`config.mk`:
```
export PLATFORM = asap7
export DESIGN_NAME = nn_host_sequencer_flat
export DESIGN_NICKNAME = d
export VERILOG_FILES = /design/src/rtl/nn_host_sequencer_if.sv /design/src/rtl/nn_host_sequencer.sv /design/src/flat_wrapper.sv
export SDC_FILE = /design/constraint.sdc
export NUM_CORES = 1
export LEC_CHECK = 0
export ABC_AREA = 0
export BUFFER_PORTS_ARGS = -buffer_cell BUFx2_ASAP7_75t_R
export CAP_MARGIN = 10
export CORE_MARGIN = 1
export CORE_UTILIZATION = 56
export CORNER = BC
export DETAILED_ROUTE_END_ITERATION = 10
export PLACE_DENSITY = 0.87
export RECOVER_POWER = 100
export SYNTH_ARGS = -nofsm -noshare
export SYNTH_HDL_FRONTEND = slang
export SYNTH_SLANG_ARGS = --single-unit
```
`constraint.sdc`:
```
# times in ps, capacitances in fF
create_clock -name clk -period 765 [get_ports clk]
set_clock_uncertainty 15 [all_clocks]
set_input_delay 38.25 -clock clk [delete_from_list [all_inputs] [get_ports clk]]
set_output_delay 38.25 -clock clk [all_outputs]
set_load 2 [all_outputs]
```
`src/rtl/nn_host_sequencer_if.sv`:
```
// Host command/response stream plus the NN memory-mapped port.
// master: the sequencer; slave: host and NN side.
interface nn_host_sequencer_if #(
  parameter int MM_DEPTH = 16,
  parameter int MM_SIZE  = 16,
  parameter int Q_SIZE   = 16
);
  logic                cmd_valid;
  logic                cmd_ready;
  logic [1:0]          cmd_op;
  logic [MM_DEPTH-1:0] cmd_addr;
  logic [MM_SIZE-1:0]  cmd_data;
  logic                rsp_valid;
  logic                rsp_ready;
  logic [Q_SIZE-1:0]   rsp_data;
  logic                rsp_error;
  logic                nn_write_enable;
  logic [MM_DEPTH-1:0] nn_write_addr;
  logic [MM_SIZE-1:0]  nn_write_data;
  logic [MM_DEPTH-1:0] nn_read_addr;
  logic [Q_SIZE-1:0]   nn_read_data;
  logic                nn_busy;

  modport master (
    input  cmd_valid, cmd_op, cmd_addr, cmd_data,
    input  rsp_ready, nn_read_data, nn_busy,
    output cmd_ready, rsp_valid, rsp_data, rsp_error,
    output nn_write_enable, nn_write_addr,
    output nn_write_data, nn_read_addr
  );

  modport slave (
    output cmd_valid, cmd_op, cmd_addr, cmd_data,
    output rsp_ready, nn_read_data, nn_busy,
    input  cmd_ready, rsp_valid, rsp_data, rsp_error,
    input  nn_write_enable, nn_write_addr,
    input  nn_write_data, nn_read_addr
  );
endinterface

```
`src/rtl/nn_host_sequencer.sv`:
```
// Host-side initiator for the NN memory-mapped port.
// Turns WRITE/READ/WAIT commands into strobes, timed reads, busy polls.
module nn_host_sequencer #(
  parameter int MM_DEPTH     = 16,
  parameter int MM_SIZE      = 16,
  parameter int Q_SIZE       = 16,
  parameter int READ_LATENCY = 2,
  parameter int BUSY_GUARD   = 2,
  parameter int TIMEOUT      = 1024
) (
  input logic               clk,
  input logic               reset,
  nn_host_sequencer_if.master bus
);
  localparam int MAX_A =
    (READ_LATENCY > BUSY_GUARD) ? READ_LATENCY : BUSY_GUARD;
  localparam int MAX_V = (MAX_A > TIMEOUT) ? MAX_A : TIMEOUT;
  localparam int CW = $clog2(MAX_V + 1);

  localparam logic [CW-1:0] RD_LAST = CW'(READ_LATENCY - 1);
  localparam logic [CW-1:0] GD_LAST = CW'(BUSY_GUARD - 1);
  localparam logic [CW-1:0] TO_LAST = CW'(TIMEOUT - 1);
  localparam logic [CW-1:0] ONE     = CW'(1);

  typedef enum logic [2:0] {
    S_IDLE,
    S_WRITE,
    S_READ,
    S_WAIT_GUARD,
    S_WAIT_BUSY,
    S_RESP
  } state_t;

  state_t              r_state, w_state;
  logic [CW-1:0]       r_cnt, w_cnt;
  logic                r_cmd_ready, w_cmd_ready;
  logic                r_rsp_valid, w_rsp_valid;
  logic [Q_SIZE-1:0]   r_rsp_data, w_rsp_data;
  logic                r_rsp_error, w_rsp_error;
  logic                r_we, w_we;
  logic [MM_DEPTH-1:0] r_waddr, w_waddr;
  logic [MM_SIZE-1:0]  r_wdata, w_wdata;
  logic [MM_DEPTH-1:0] r_raddr, w_raddr;

  assign bus.cmd_ready       = r_cmd_ready;
  assign bus.rsp_valid       = r_rsp_valid;
  assign bus.rsp_data        = r_rsp_data;
  assign bus.rsp_error       = r_rsp_error;
  assign bus.nn_write_enable = r_we;
  assign bus.nn_write_addr   = r_waddr;
  assign bus.nn_write_data   = r_wdata;
  assign bus.nn_read_addr    = r_raddr;

  // Next state, counter and response payload.
  always_comb begin
    w_state     = r_state;
    w_cnt       = r_cnt;
    w_rsp_data  = r_rsp_data;
    w_rsp_error = r_rsp_error;
    case (r_state)
      S_IDLE: begin
        if (bus.cmd_valid) begin
          w_cnt = '0;
          case (bus.cmd_op)
            2'b00: w_state = S_WRITE;
            2'b01: w_state = S_READ;
            2'b10: w_state = (BUSY_GUARD == 0) ?
                             S_WAIT_BUSY : S_WAIT_GUARD;
            default: begin
              w_state     = S_RESP;
              w_rsp_data  = '0;
              w_rsp_error = 1'b1;
            end
          endcase
        end
      end
      S_WRITE: w_state = S_IDLE;
      S_READ: begin
        if (r_cnt == RD_LAST) begin
          w_state     = S_RESP;
          w_rsp_data  = bus.nn_read_data;
          w_rsp_error = 1'b0;
        end else begin
          w_cnt = r_cnt + ONE;
        end
      end
      S_WAIT_GUARD: begin
        if (r_cnt == GD_LAST) begin
          w_state = S_WAIT_BUSY;
          w_cnt   = '0;
        end else begin
          w_cnt = r_cnt + ONE;
        end
      end
      S_WAIT_BUSY: begin
        if (!bus.nn_busy) begin
          w_state     = S_RESP;
          w_rsp_data  = '0;
          w_rsp_error = 1'b0;
        end else if (r_cnt == TO_LAST) begin
          w_state     = S_RESP;
          w_rsp_data  = '0;
          w_rsp_error = 1'b1;
        end else begin
          w_cnt = r_cnt + ONE;
        end
      end
      S_RESP: begin
        if (bus.rsp_ready) begin
          w_state     = S_IDLE;
          w_rsp_data  = '0;
          w_rsp_error = 1'b0;
        end
      end
      default: w_state = S_IDLE;
    endcase
  end

  // Registered outputs decoded from the next state.
  // WRITE is only entered from IDLE, so the bus still holds the command.
  always_comb begin
    w_cmd_ready = (w_state == S_IDLE);
    w_rsp_valid = (w_state == S_RESP);
    w_we        = (w_state == S_WRITE);
    w_waddr     = w_we ? bus.cmd_addr : '0;
    w_wdata     = w_we ? bus.cmd_data : '0;
    w_raddr     = '0;
    if (w_state == S_READ) begin
      w_raddr = (r_state == S_READ) ? r_raddr : bus.cmd_addr;
    end
  end

  // State, counter and output registers.
  always_ff @(posedge clk or posedge reset) begin
    if (reset) begin
      r_state     <= S_IDLE;
      r_cnt       <= '0;
      r_cmd_ready <= 1'b1;
      r_rsp_valid <= 1'b0;
      r_rsp_data  <= '0;
      r_rsp_error <= 1'b0;
      r_we        <= 1'b0;
      r_waddr     <= '0;
      r_wdata     <= '0;
      r_raddr     <= '0;
    end else begin
      r_state     <= w_state;
      r_cnt       <= w_cnt;
      r_cmd_ready <= w_cmd_ready;
      r_rsp_valid <= w_rsp_valid;
      r_rsp_data  <= w_rsp_data;
      r_rsp_error <= w_rsp_error;
      r_we        <= w_we;
      r_waddr     <= w_waddr;
      r_wdata     <= w_wdata;
      r_raddr     <= w_raddr;
    end
  end
endmodule
```
`src/flat_wrapper.sv`:
```
// flat-port wrapper written by rule: the top's interface ports become plain ports
module nn_host_sequencer_flat 
#(
  parameter int MM_DEPTH     = 16,
  parameter int MM_SIZE      = 16,
  parameter int Q_SIZE       = 16,
  parameter int READ_LATENCY = 2,
  parameter int BUSY_GUARD   = 2,
  parameter int TIMEOUT      = 1024
)
  (clk, reset, bus_cmd_valid, bus_cmd_op, bus_cmd_addr, bus_cmd_data, bus_rsp_ready, bus_nn_read_data, bus_nn_busy, bus_cmd_ready, bus_rsp_valid, bus_rsp_data, bus_rsp_error, bus_nn_write_enable, bus_nn_write_addr, bus_nn_write_data, bus_nn_read_addr);
  nn_host_sequencer_if #(.MM_DEPTH(MM_DEPTH), .MM_SIZE(MM_SIZE), .Q_SIZE(Q_SIZE)) bus_i ();
  input logic clk;
  input logic reset;
  input wire logic [$bits(bus_i.cmd_valid)-1:0] bus_cmd_valid;
  input wire logic [$bits(bus_i.cmd_op)-1:0] bus_cmd_op;
  input wire logic [$bits(bus_i.cmd_addr)-1:0] bus_cmd_addr;
  input wire logic [$bits(bus_i.cmd_data)-1:0] bus_cmd_data;
  input wire logic [$bits(bus_i.rsp_ready)-1:0] bus_rsp_ready;
  input wire logic [$bits(bus_i.nn_read_data)-1:0] bus_nn_read_data;
  input wire logic [$bits(bus_i.nn_busy)-1:0] bus_nn_busy;
  output wire logic [$bits(bus_i.cmd_ready)-1:0] bus_cmd_ready;
  output wire logic [$bits(bus_i.rsp_valid)-1:0] bus_rsp_valid;
  output wire logic [$bits(bus_i.rsp_data)-1:0] bus_rsp_data;
  output wire logic [$bits(bus_i.rsp_error)-1:0] bus_rsp_error;
  output wire logic [$bits(bus_i.nn_write_enable)-1:0] bus_nn_write_enable;
  output wire logic [$bits(bus_i.nn_write_addr)-1:0] bus_nn_write_addr;
  output wire logic [$bits(bus_i.nn_write_data)-1:0] bus_nn_write_data;
  output wire logic [$bits(bus_i.nn_read_addr)-1:0] bus_nn_read_addr;
  assign bus_i.cmd_valid = bus_cmd_valid;
  assign bus_i.cmd_op = bus_cmd_op;
  assign bus_i.cmd_addr = bus_cmd_addr;
  assign bus_i.cmd_data = bus_cmd_data;
  assign bus_i.rsp_ready = bus_rsp_ready;
  assign bus_i.nn_read_data = bus_nn_read_data;
  assign bus_i.nn_busy = bus_nn_busy;
  assign bus_cmd_ready = bus_i.cmd_ready;
  assign bus_rsp_valid = bus_i.rsp_valid;
  assign bus_rsp_data = bus_i.rsp_data;
  assign bus_rsp_error = bus_i.rsp_error;
  assign bus_nn_write_enable = bus_i.nn_write_enable;
  assign bus_nn_write_addr = bus_i.nn_write_addr;
  assign bus_nn_write_data = bus_i.nn_write_data;
  assign bus_nn_read_addr = bus_i.nn_read_addr;
  nn_host_sequencer #(.MM_DEPTH(MM_DEPTH), .MM_SIZE(MM_SIZE), .Q_SIZE(Q_SIZE), .READ_LATENCY(READ_LATENCY), .BUSY_GUARD(BUSY_GUARD), .TIMEOUT(TIMEOUT)) u_core (.clk(clk), .reset(reset), .bus(bus_i));
endmodule
```
* After elaboration in Yosys (flattened, before gate mapping)
Index checks and enable logic that the tools add are counted.
Storage, ports and cells: logic and storage cells 71, register bits after elaboration 82, input bits 55
Cells by class: $add $sub $neg 1, reduce and logical (&&, ||, !) cells 8, equality and inequality tests 20, muxes and demuxes 32
Operator list (count):
- 16-bit 2-to-1 mux | 10
- 16-bit case mux with 4 select lines | 1
- 11-bit 2-to-1 mux | 5
- 11-bit case mux with 4 select lines | 1
- 3-bit 2-to-1 mux | 6
- 3-bit case mux with 5 select lines | 1
- 2-bit != test, second input constant | 7
- 11-bit by 1-bit adder with 11-bit output, second input constant | 1
- 11-bit by 1-bit equality test with 1-bit output, second input constant | 1
- 11-bit by 10-bit equality test with 1-bit output, second input constant | 1
- 3-bit by 2-bit equality test with 1-bit output, second input constant | 3
- 3-bit equality test, second input constant | 3
- 3-bit case mux with 3 select lines | 1
- 4-bit nonzero test | 2
- 3-bit zero test | 2
- 1-bit 2-to-1 mux | 6
- 6-bit AND reduction | 1
- 5-bit AND reduction | 1
- 1-bit case mux with 4 select lines | 1
- 3-bit by 1-bit equality test with 1-bit output, second input constant | 1
- 3-bit by 2-bit != test with 1-bit output, second input constant | 1
- 3-bit OR reduction | 1
- 2-bit by 1-bit equality test with 1-bit output, second input constant | 1
- 2-bit equality test, second input constant | 1
- 2 further kinds | 2

* Depth between registers and ports, before layout
Gate-level depths: netlist of run 1.
word-level depth 6, mapped depth 10, depth with buffers taken out 6

* Least setup slack after synthesis of run 1
Ideal clock, no wire load.
path type register to register, start reg u_core.r_cnt[1], end reg u_core.r_wdata[10], in the netlist u_core.bus.nn_write_data[10], library setup time 14.8 ps, path buffers 2, data arrival time 232.9 ps, path slack 502.3 ps, stages on the path, launching flop included 9, cell sequence DFFASRHQNx1 > OR4x2 > OR4x1 > BUFx6f > OA22x2 > AND3x2 > OAI21x1 > BUFx6f > AND3x2
Between the ends: word-level cells in the longest chain between the ends 6, elaborated cells between the ends (all ways) 9, those cells by class eq/ne (3); mux (6)
Ends and longest elaborated chain:
- start: declaration | RTL line nn_host_sequencer.sv:35 | logic [CW-1:0] r_cnt, w_cnt;
- start signal: assignment | RTL line nn_host_sequencer.sv:148 | r_cnt <= w_cnt;
- 11-bit by 10-bit equality test with 1-bit output | RTL line nn_host_sequencer.sv:100 | end else if (r_cnt == TO_LAST) begin
- 3-bit 2-to-1 mux | RTL line nn_host_sequencer.sv:100
- 3-bit 2-to-1 mux | RTL line nn_host_sequencer.sv:96 | if (!bus.nn_busy) begin
- 3-bit case mux with 5 select lines * | RTL line nn_host_sequencer.sv:60 | case (r_state)
- 3-bit by 1-bit equality test with 1-bit output * | RTL line nn_host_sequencer.sv:124 | w_we = (w_state == S_WRITE);
- 16-bit 2-to-1 mux * | RTL line nn_host_sequencer.sv:126 | w_wdata = w_we ? bus.cmd_data : '0;
- named net u_core.w_wdata[10] | RTL line nn_host_sequencer.sv:42 | logic [MM_SIZE-1:0] r_wdata, w_wdata;
- end signal: assignment | RTL line nn_host_sequencer.sv:155 | r_wdata <= w_wdata;
- end: declaration | RTL line nn_host_sequencer.sv:42
The timed path passes the listed nets; every way through them passes the cells marked *. A chain may end at the register's enable or synchronous reset.

* Final worst setup path of run 1
start reg u_core.r_state[1], end reg u_core.r_we, in the netlist u_core.bus.nn_write_enable
Between the ends: word-level cells in the longest chain between the ends 4, elaborated cells between the ends (all ways) 13, those cells by class eq/ne (5); mux (7); reduce/logical (1)
Ends and longest elaborated chain:
- start: declaration | RTL line nn_host_sequencer.sv:34 | state_t r_state, w_state;
- start signal: assignment | RTL line nn_host_sequencer.sv:147 | r_state <= w_state;
- 3-bit 2-to-1 mux | RTL line nn_host_sequencer.sv:100
- 3-bit 2-to-1 mux | RTL line nn_host_sequencer.sv:96
- 3-bit case mux with 5 select lines * | RTL line nn_host_sequencer.sv:60
- 3-bit by 1-bit equality test with 1-bit output * | RTL line nn_host_sequencer.sv:124
- named net u_core.w_we | RTL line nn_host_sequencer.sv:40 | logic r_we, w_we;
- end signal: assignment | RTL line nn_host_sequencer.sv:153 | r_we <= w_we;
- end: declaration | RTL line nn_host_sequencer.sv:40
Marked as above.

==> summary.txt, run 1 <==
Global route
  – GRT Total Usage: 11.9%
  – Largest net degree at the start of global routing: 50
  – First-pass GRT wire length: 2140 µm
  – Vias in the first global route: 4,459
  – Total grt overflow: 0

CTS
  – Sink Count: 82
  – H-tree Lvls: 3
  – Postcts setup bufs: 0
  – Clock Pin Slew Worst Setup and Hold Paths: 35 ps
  – CTS Buf Count: 9
  – CTS Buffer Depth: 2
  – CTS resizes: 0
  – CTS Root Cell: BUFx2
  – TritonCTS clock tree: done
  – Cts hold-fix bufs: 98
  – Clock latency on the worst-skew pair: 49 ps

Timing
  – Final period utilization: 51.2%
  – Relative slew margins: 27.1%
  – Worst-Margin Slew: 233 ps
  – Setup violations, final: 0
  – Unrepaired setup endpoints after global routing: false
  – Pins Over Slew Limit: 0
  – Final Critical Period: 391 ps
  – Maximum clock rate: 2.55 GHz
  – Endpoints failing hold: 0
  – WHS: 2.36 ps
  – TNS Setup: 0 ps

Cells and area
  – Register area: 31.1 µm²
  – Area of the multi-input gates: 18.2 µm²
  – Share of cells above drive strength 1: 42.0%
  – FILL cells: 346
  – Nets: 702
  – Commonest non-fill, non-tap cell in the layout: BUFx2
  – # diodes: 0
  – Area grow syn2layout: 37.5%
  – Commonest non-fill, non-tap cells in the layout: BUFx2, DFFASRHQNx1, TIEHIx1

Critical path
  – Crit path kind: reg -> reg
  – Critical Path Source Type: flip-flop
  – Worst EP arrival: 421 ps
  – Nature of the critical path endpoint: flip-flop
  – Crit path max fanout: 35
  – Worst reg2reg startpoint: u_core.r_state[1]
  – Critical Path RT: 795 ps
  – Reg2Reg Setup Slack: 374 ps
  – Worst R2R Path Depth: 6
  – Reg-to-reg endpoint: u_core.bus.nn_write_enable

Drt
  – Post-route ant nets: 0
  – WL final: 1370 µm
  – Iteration-0 DRC Markers: 102
  – WL per Instance: 1.89 µm
  – Post-DR vias/cell: 6.33
  – Via count: 4,581
  – DRC Markers: 0
  – Detailed Routing Iterations Pass 1: 5

Power and ir drop
  – Worst vdd ir: 5.77 mV
  – Total power: 0.000763 W
  – Power per Cell Area: 10,000 nW/µm²
  – LEAKAGE: 32.8 nW

Logic synthesis
  – Syn Std Cell Area: 55.5 µm²
  – Fraction of synthesized cell area in xor and xnor cells: 0.289%
  – Simple-gate area share of the yosys netlist: 14.2%
  – Synth Warn #: 1
  – Sequential fraction of the synthesis area: 56.0%
  – Syn Area/Cell: 0.157 µm²
  – Adder-cell share of the synthesized area: 0%
  – Synth cell types: 33
  – Cells after synthesis: 353
  – Main combinational cell family by area after synthesis: compound AO/OA/AOI/OAI gates
  – Flops & latches, synth: 82
  – Complex-gate fraction of the synthesized area: 18.4%

Min path
  – Hold endpoint: u_core.bus.nn_write_data[4]
  – Hold/Removal Path Class: in -> reg
  – Hold Crit Start: bus_cmd_data[4]
  – Hold depth: 4

Die
  – Core Rows: 36
  – Core ar.: 96.1 µm²
  – Die Ht: 12.0 µm
  – Die width: 12.0 µm
  – Initial core utilization: 57.7%
  – DIE AREA: 143 µm²
  – Ports: 123

Place
  – GPL Wtd Cong: 0.515
  – Half-perimeter wire length after placement: 822 µm
  – Port buffer count: 122

Run
  – Maximum Capacitance Violations: 0

Outcome
  – Status: complete, no violations
routing by layer:
metal  GRT usage (%)  routed length [µm]  vias to the layer above  share of wire, %
M2              22.2                 357                     2391                26
M7                 0                   0                        -                 0
M6                 0                   0                        0                 0
M4              3.45                 180                       85                13
M5              4.26                  99                        0               7.2
M3              27.7                 728                      429                53
M1                 -                   -                     1676                 -
per-stage QoR:
| stage | area, µm² | worst slack (ps) | cells | utilization (%) |
|---|---|---|---|---|
| floorplan | 59.0 | 497 | 434 | - |
| global placement | 67.5 | 395 | 609 | 70.3 |
| detailed placement | 67.5 | 387 | 609 | 70.3 |
| CTS | 76.3 | 382 | 723 | 79.4 |
| global route | 76.3 | 366 | 724 | 79.4 |
| finish | 76.3 | 374 | 724 | 79.4 |
logic make-up after synthesis:
logic type	Yosys count
AOI/OAI and AO/OA	89
and+or+nand+nor	82
other	1
DFF	82
buffers and inverters	98
xor gates and xnor gates	1
worst max-delay path by stage:
stage | startpoint | end | slack [ps] | cells past startpoint
2_1_floorplan | reset | u_core.bus.cmd_ready | 497 | 1
3_3_place_gp | u_core.r_state[1] | u_core.bus.nn_write_enable | 395 | 6
3_5_place_dp | u_core.r_state[1] | u_core.bus.nn_write_enable | 387 | 6
4_1_cts | u_core.r_state[1] | u_core.bus.nn_write_enable | 382 | 6
5_1_grt | u_core.r_state[1] | u_core.bus.nn_write_enable | 366 | 6
6_report | u_core.r_state[1] | u_core.bus.nn_write_enable | 374 | 6
critical path, stage by stage, from the launching register on:
cell,delay [ps]
DFFASRHQNx1,61
INVx1,22
AND3x1,88
NAND3x1,61
AND3x1,33
OAI21x1,56
AND2x2,40
power by group:
group | switching [W] | leakage [nW] | internal, W
Combinational | 0.000247 | 23.1 | 0.000173
Sequential | 0.0000415 | 8.74 | 0.000210
Clock | 0.0000625 | 1.00 | 0.0000284
registers in the layout, indices dropped and copies added (netlist names):
name,cells
u_core.bus.cmd_ready,1
u_core.bus.rsp_data,16
u_core.bus.rsp_error,1
u_core.bus.nn_write_addr,16
u_core.bus.nn_read_addr,16
u_core.r_state,3
u_core.r_cnt,11
u_core.bus.rsp_valid,1
u_core.bus.nn_write_data,16
u_core.bus.nn_write_enable,1
Yosys cell counts:
cell type	number	share of area, %
XOR2x2	1	0.29
AOI211x1	1	0.32
OR4x1	2	0.37
OR3x4	1	0.24
AND2x2	3	0.47
AND3x1	23	3.6
BUFx4f	2	0.42
AND3x2	17	3.1
AOI21x1	36	7.6
NAND2x1	11	1.7
BUFx6f	9	2.4
BUFx4	1	0.18
AO21x1	9	1.4
BUFx2	7	0.92
OR5x1	1	0.21
OR3x1	4	0.63
OA211x2	2	0.42
OA21x2	11	2.0
BUFx12f	2	0.95
AND5x1	1	0.21
NAND3x1	3	0.87
OAI21x1	7	1.5
AO221x1	2	0.53
AO32x1	16	3.4
INVx1	77	6.1
OR4x2	1	0.21
OAI22x1	4	1.1
TIEHIx1	1	0.079
DFFASRHQNx1	82	56
OR2x2	1	0.16
OA22x2	1	0.26
AND4x1	7	1.3
NOR2x1	7	1.1
cell type report:
type | count | share of cell area [%]
Clock buffer | 10 | 1.09
Clock inverter | 6 | 1.05
Inverter | 77 | 4.42
Multi-Input combinational cell | 172 | 23.9
Sequential cell | 82 | 40.8
Tap cell | 72 | 2.75
Tie cell | 82 | 4.70
Timing Repair Buffer | 223 | 21.3
Note: power is estimated with default switching activity, not from simulation.
==> run 2, diff against run 1 <==
Settings changed: CORE_UTILIZATION 56 to 53, PLACE_DENSITY 0.87 to 0.83.
Clock period 765 ps to 382 ps, I/O delays scaled along.
==> run 2 against run 1 <==
- the run now ends with max-capacitance violations unresolved
- routed wire length up 23%
- global-route usage fell by 0.31 points
- worst hold slack lost 1.1 ps
- power rose by 130%
- die area grew 4.7%
- critical path type unchanged
- largest cell class unchanged
==> summary.txt, run 2 (synthesized netlist as in run 1, its figures left out) <==
Critical path
  – Critical Path Max Stage Delay: 64 ps (-24 ps)
  – Worst R2R Path Depth: 9 (+3)
  – Crit path kind: reg -> reg
  – CP Cell Sequence: OR4x2, OR4x1, OA21x2, OR4x1, BUFx3, AOI21x1, BUFx2, AOI21x1, BUFx2
  – Critical Path Source Type: flip-flop
  – Critical path's top delay family: simple AND/OR/NAND/NOR gates
  – Worst reg2reg startpoint: u_core.r_cnt[0]
  – Reg2Reg Setup Slack: 38 ps (-336 ps)
  – Nature of the critical path endpoint: flip-flop
  – Crit path max fanout: 34 (-2.9%)
  – Critical Path RT: 416 ps (-379 ps)
  – Worst EP arrival: 378 ps (-43 ps)
  – Buf/Inv on CP: 3 (+2)
  – CP Depth: 9 (+3)
  – Crit path from: u_core.r_cnt[0]
  – Critical path's slowest cell: DFFASRHQNx1

Power and ir drop
  – Power per Cell Area: 20,700 nW/µm² (+110%)
  – Worst vdd ir: 10.6 mV (+84%)
  – LEAKAGE: 38.8 nW (+18%)
  – Sequential Power Share: 28.9% (-4.1 points)
  – Logic pwr share: 60.4% (+5.3 points)
  – Net Switching: 0.000781 W (+120%)
  – Clock Power Share: 10.7% (-1.2 points)
  – Internal Pwr Total: 0.000976 W (+140%)
  – Sw Ratio: 44.5% (-1.6 points)

Cells and area
  – Commonest non-fill, non-tap cell in the layout: BUFx2
  – FILL cells: 316 (-8.7%)
  – Commonest non-fill, non-tap cells in the layout: BUFx2, DFFASRHQNx1, TIEHIx1
  – Area grow syn2layout: 53.3%
  – Register area: 31.1 µm² (unchanged)
  – Share of cells above drive strength 1: 51.1% (+9.1 points)
  – Nets: 821 (+17%)
  – Final cell count without fillers: 845 (+17%)
  – Area of the multi-input gates: 18.3 µm² (about the same)
  – # diodes: 0 (unchanged)

Global route
  – First-pass GRT wire length: 2200 µm (+3.0%)
  – GRT Total Usage: 11.5% (-0.31 points)
  – Total grt overflow: 0 (unchanged)
  – Largest net degree at the start of global routing: 49 (-2.0%)
  – Vias in the first global route: 4,561 (+2.3%)

CTS
  – TritonCTS clock tree: done
  – CTS Buffer Depth: 2 (unchanged)
  – CTS Root Cell: BUFx2
  – Postcts setup bufs: 0 (unchanged)
  – H-tree Lvls: 3 (unchanged)
  – CTS Buf Count: 9 (unchanged)
  – Clock Pin Slew Worst Setup and Hold Paths: 34 ps (-2 ps)
  – Clock latency on the worst-skew pair: 50 ps (about the same)
  – Sink Count: 82 (unchanged)

Outcome
  – Status: finished, violations left
  – Failing checks: max-capacitance violations

Die
  – Core Rows: 37 (+2.8%)
  – DIE AREA: 150 µm² (+4.7%)
  – Die width: 12.2 µm (+2.3%)
  – Ports: 123 (unchanged)
  – Initial core utilization: 54.7% (-3.1 points)
  – Die Ht: 12.2 µm (+2.3%)
  – Core ar.: 101 µm² (+5.6%)

Drt
  – Post-DR vias/cell: 6.37 (+0.64%)
  – Post-route ant nets: 0 (unchanged)
  – WL final: 1680 µm (+23%)
  – Via count: 5,381 (+17%)
  – Detailed Routing Iterations Pass 1: 4 (-1)
  – Iteration-0 DRC Markers: 142 (+39%)
  – WL per Instance: 1.99 µm (+5.4%)
  – DRC Markers: 0 (unchanged)

Place
  – Port buffer count: 122 (unchanged)
  – GPL Wtd Cong: 0.533 (+3.4%)
  – Placed cell count: 613 (+0.66%)
  – Half-perimeter wire length after placement: 817 µm (-0.52%)

Timing
  – Unrepaired setup endpoints after global routing: false
  – Final period utilization: 90.2% (+39 points)
  – Final Critical Period: 344 ps (-47.0 ps)
  – Setup violations, final: 0 (unchanged)
  – Maximum clock rate: 2.90 GHz (+14%)
  – Endpoints failing hold: 0 (unchanged)
  – Relative slew margins: 6.65% (-20 points)
  – TNS Setup: 0 ps (unchanged)
  – Pins Over Slew Limit: 0 (unchanged)
  – Worst-Margin Slew: 299 ps (+65.4 ps)

Min path
  – Hold depth: 5 (+1)
  – Hold/Removal Path Class: in -> reg
  – Hold Crit Start: bus_cmd_addr[2]

Run
  – Maximum Capacitance Violations: 1 (+1)
-- run 2: layout make-up --
| class | instances | area share, % |
|---|---|---|
| multi-input combinational | 172 | 21.5 |
| tie | 82 | 4.22 |
| inverter | 77 | 3.96 |
| sequential | 82 | 36.6 |
| clock inverter | 5 | 0.771 |
| tap | 74 | 2.54 |
| timing repair buffer | 342 | 29.4 |
| clock buffer | 11 | 1.13 |
-- run 2: per-stage QoR --
step | total power (W) | hold slack [ps] | instance area [µm²] | util, % | worst slack, ps
after floorplan | 0.00123 | 2.89 | 59.0 | - | 119
after global placement | 0.00130 | 15.3 | 67.7 | 66.8 | 76.7
after detailed placement | 0.00132 | 15.4 | 67.7 | 66.8 | 72.7
after CTS | 0.00158 | -36.9 | 78.7 | 77.6 | 53.3
after global routing | 0.00180 | -0.344 | 85.0 | 83.9 | 35.2
final | 0.00176 | 1.28 | 85.0 | 83.9 | 37.5
-- run 2: per-layer routing --
metal	share of wire, %	vias up	routed length (µm)	GRT usage, %
M1	-	1914	-	-
M2	27	2824	452	22.7
M3	55	552	928	25.4
M4	12	91	204	3.34
M5	5.7	0	95	5.06
M6	0	0	0	0
M7	0	-	0	0
-- run 2: worst reg2reg max path: stages, from the launching register on --
cell         delay [ps]
DFFASRHQNx1          64
OR4x2                45
OR4x1                49
OA21x2               25
OR4x1                26
BUFx3                38
AOI21x1              39
BUFx2                19
AOI21x1               7
BUFx2                18
-- run 2: what timing repair did --
item                                    in CTS  in global routing
endpoints found under the hold margin      115                 92
hold buffers                               128                 88
endpoints found under the setup margin       0                  0
resized for setup                            0                  0
-- run 2: worst paths after layout --
kind                                                to
max                             u_core.bus.rsp_data[8]
min                         u_core.bus.nn_read_addr[2]
max reg2reg                     u_core.bus.rsp_data[8]
min reg2reg                            u_core.r_cnt[8]
max in group asynchronous  u_core.bus.nn_write_data[9]
min in group asynchronous  u_core.bus.nn_write_addr[6]
-- run 2: power by group through the flow --
| stage | Clock [W] | Sequential (W) | Combinational [W] |
|---|---|---|---|
| after CTS | 0.000181 | 0.000501 | 0.000895 |
| after global routing | 0.000194 | 0.000513 | 0.00109 |
| final | 0.000187 | 0.000508 | 0.00106 |
| after detailed placement | 0 | 0.000510 | 0.000806 |
| after floorplan | 0 | 0.000490 | 0.000739 |
| after global placement | 0 | 0.000508 | 0.000791 |
==> run 3, diff against run 2 <==
Settings changed: CORE_UTILIZATION 53 to 56, PLACE_DENSITY 0.83 to 0.87.
Clock period 382 ps to 430 ps, I/O delays scaled along.
==> run 3 against run 2 <==
- final cell count decreased by 3.8%
- sequential share of layout area increased by 1.1 points
- largest cell class unchanged
- worst hold slack got worse by 0.55 ps
- the flow still finishes with violations (max-capacitance violations)
==> summary.txt, run 3 (synthesized netlist as in run 1, its figures left out) <==
Outcome
  – Status: finished, violations left
  – Failing checks: max-capacitance violations

Cells and area
  – Area of the multi-input gates: 18.2 µm² (about the same)
  – Share of cells above drive strength 1: 49.0% (-2.1 points)
  – FILL cells: 289 (-8.5%)
  – Register area: 31.1 µm² (unchanged)
  – # diodes: 0 (unchanged)
  – Area grow syn2layout: 48.9%
  – Commonest non-fill, non-tap cells in the layout: BUFx2, DFFASRHQNx1, TIEHIx1
  – Nets: 792 (-3.5%)
  – Commonest non-fill, non-tap cell in the layout: BUFx2
  – Final instance area: 82.6 µm² (-2.9%)

Critical path
  – Nature of the critical path endpoint: flip-flop
  – Reg2Reg Setup Slack: 69 ps (+32 ps)
  – Reg-to-reg endpoint: u_core.bus.rsp_data[4]
  – Crit path kind: reg -> reg
  – Critical Path RT: 459 ps (+44 ps)
  – Worst R2R Path Depth: 8 (-1)
  – Critical Path Source Type: flip-flop
  – Worst EP arrival: 390 ps (+12 ps)
  – Worst reg2reg startpoint: u_core.r_cnt[0]
  – Crit path max fanout: 34 (unchanged)

Timing
  – Setup violations, final: 0 (unchanged)
  – Unrepaired setup endpoints after global routing: false
  – Endpoints failing hold: 0 (unchanged)
  – Pins Over Slew Limit: 0 (unchanged)
  – Worst-Margin Slew: 313 ps (+14.6 ps)
  – TNS Setup: 0 ps (unchanged)
  – Final Critical Period: 361 ps (+16.4 ps)
  – Final period utilization: 83.9% (-6.3 points)
  – Setup WS post-layout: 69.2 ps (+31.6 ps)
  – Relative slew margins: 2.10% (-4.5 points)
  – Maximum clock rate: 2.77 GHz (-4.5%)

Drt
  – WL per Instance: 2.54 µm (+28%)
  – Post-route ant nets: 0 (unchanged)
  – Post-DR vias/cell: 7.09 (+11%)
  – WL final: 2060 µm (+23%)
  – Detailed Routing Iterations Pass 1: 4 (unchanged)
  – Via count: 5,767 (+7.2%)
  – Iteration-0 DRC Markers: 197 (+39%)
  – DRC Markers: 0 (unchanged)

Power and ir drop
  – Logic pwr share: 59.5% (-0.9 points)
  – Internal Pwr Total: 0.000801 W (-18%)
  – Clock Power Share: 10.1% (-0.6 points)
  – Net Switching: 0.000713 W (-8.7%)
  – Sequential Power Share: 30.4% (+1.5 points)
  – Sw Ratio: 47.1% (+2.6 points)
  – LEAKAGE: 37.2 nW (-4.2%)
  – Power per Cell Area: 18,300 nW/µm² (-11%)
  – Worst vdd ir: 8.40 mV (-21%)

CTS
  – TritonCTS clock tree: done
  – Postcts setup bufs: 0 (unchanged)
  – CTS Buffer Depth: 2 (unchanged)
  – Clock latency on the worst-skew pair: 50 ps (about the same)
  – H-tree Lvls: 3 (unchanged)
  – CTS Buf Count: 9 (unchanged)
  – Sink Count: 82 (unchanged)
  – CTS Root Cell: BUFx2
  – Clock Pin Slew Worst Setup and Hold Paths: 33 ps (about the same)

Die
  – Ports: 123 (unchanged)
  – Initial core utilization: 57.7% (+3.1 points)
  – Die width: 12.0 µm (-2.3%)
  – Core Rows: 36 (-2.7%)
  – DIE AREA: 143 µm² (-4.5%)
  – Die Ht: 12.0 µm (-2.3%)
  – Core ar.: 96.1 µm² (-5.3%)

Min path
  – Hold Crit Start: bus_cmd_data[11]
  – Hold endpoint: u_core.bus.nn_write_data[11]
  – Hold/Removal Path Class: in -> reg
  – Hold depth: 5 (unchanged)

Global route
  – Vias in the first global route: 4,676 (+2.5%)
  – Total grt overflow: 0 (unchanged)
  – First-pass GRT wire length: 2310 µm (+4.6%)
  – Largest net degree at the start of global routing: 48 (-2.0%)
  – GRT Total Usage: 13.1% (+1.6 points)

Place
  – Post-Place Worst Slack: 122 ps (+49.8 ps)
  – Area after DPL: 67.6 µm² (-0.22%)
  – Port buffer count: 122 (unchanged)
  – GPL Wtd Cong: 0.509 (-4.6%)
  – Half-perimeter wire length after placement: 808 µm (-1.2%)

Run
  – Maximum Capacitance Violations: 1 (unchanged)
==> run 3: cell count changes in the layout (fill, tap and decap cells not counted), sizes merged <==
cell and delta:
BUF -31, INV +1
==> run 3: critical path: stages, from the launching register on <==
cell and delay, ps:
DFFASRHQNx1 67, OR4x1 47, OR4x1 51, OA21x2 24, OR4x1 25, BUFx2 54, AOI21x1 24, BUFx2 19
AOI21x1 7
==> run 3: how the worst max path moves through the flow <==
| stage | slack, ps | cells after the start | start | end |
|---|---|---|---|---|
| after floorplan | 167 | 8 | u_core.r_cnt[1] | u_core.bus.nn_write_data[13] |
| after global placement | 127 | 6 | u_core.r_cnt[0] | u_core.bus.nn_write_data[4] |
| after detailed placement | 122 | 6 | u_core.r_cnt[0] | u_core.bus.nn_write_data[4] |
| after CTS | 105 | 7 | u_core.r_cnt[0] | u_core.bus.nn_write_data[11] |
| after global routing | 65 | 8 | u_core.r_cnt[0] | u_core.bus.rsp_data[5] |
| final | 69 | 8 | u_core.r_cnt[0] | u_core.bus.rsp_data[4] |
==> run 3: what timing repair did <==
action,4_1_cts,5_1_grt
hold buffers,126,62
gates resized for setup,0,0
endpoints found under the hold margin,114,83
==> run 3: per-layer routing <==
layer	GRT usage [%]	up-vias	routed length, µm
M5	5.84	2	150
M6	0	0	0
M1	-	1855	-
M7	0	-	0
M4	4.03	148	375
M2	24.4	2808	479
M3	29.7	954	1060
==> run 3: layout make-up <==
class	instances	share of cell area [%]
clock buffer	9	0.794
clock inverter	6	0.865
inverter	77	4.08
multi-input combinational	172	22.1
sequential	82	37.6
tap	72	2.54
tie	82	4.34
timing repair buffer	313	27.6
==> run 3: power groups by stage <==
stage               clock (W)  combinational [W]  sequential, W
floorplan                   0           0.000657       0.000435
global placement            0           0.000698       0.000451
detailed placement          0           0.000711       0.000452
CTS                  0.000142           0.000786       0.000444
global route         0.000158           0.000921       0.000462
finish               0.000154           0.000901       0.000460
==> run 3: per-stage QoR <==
step | cells | utilization, % | total power [W] | hold WS, ps
finish | 813 | 86.0 | 0.00151 | 0.733
global route | 813 | 86.0 | 0.00154 | -1.18
CTS | 751 | 81.4 | 0.00137 | -31.9
detailed placement | 610 | 70.4 | 0.00116 | 17.3
global placement | 610 | 70.4 | 0.00115 | 17.1
floorplan | 434 | - | 0.00109 | 5.29
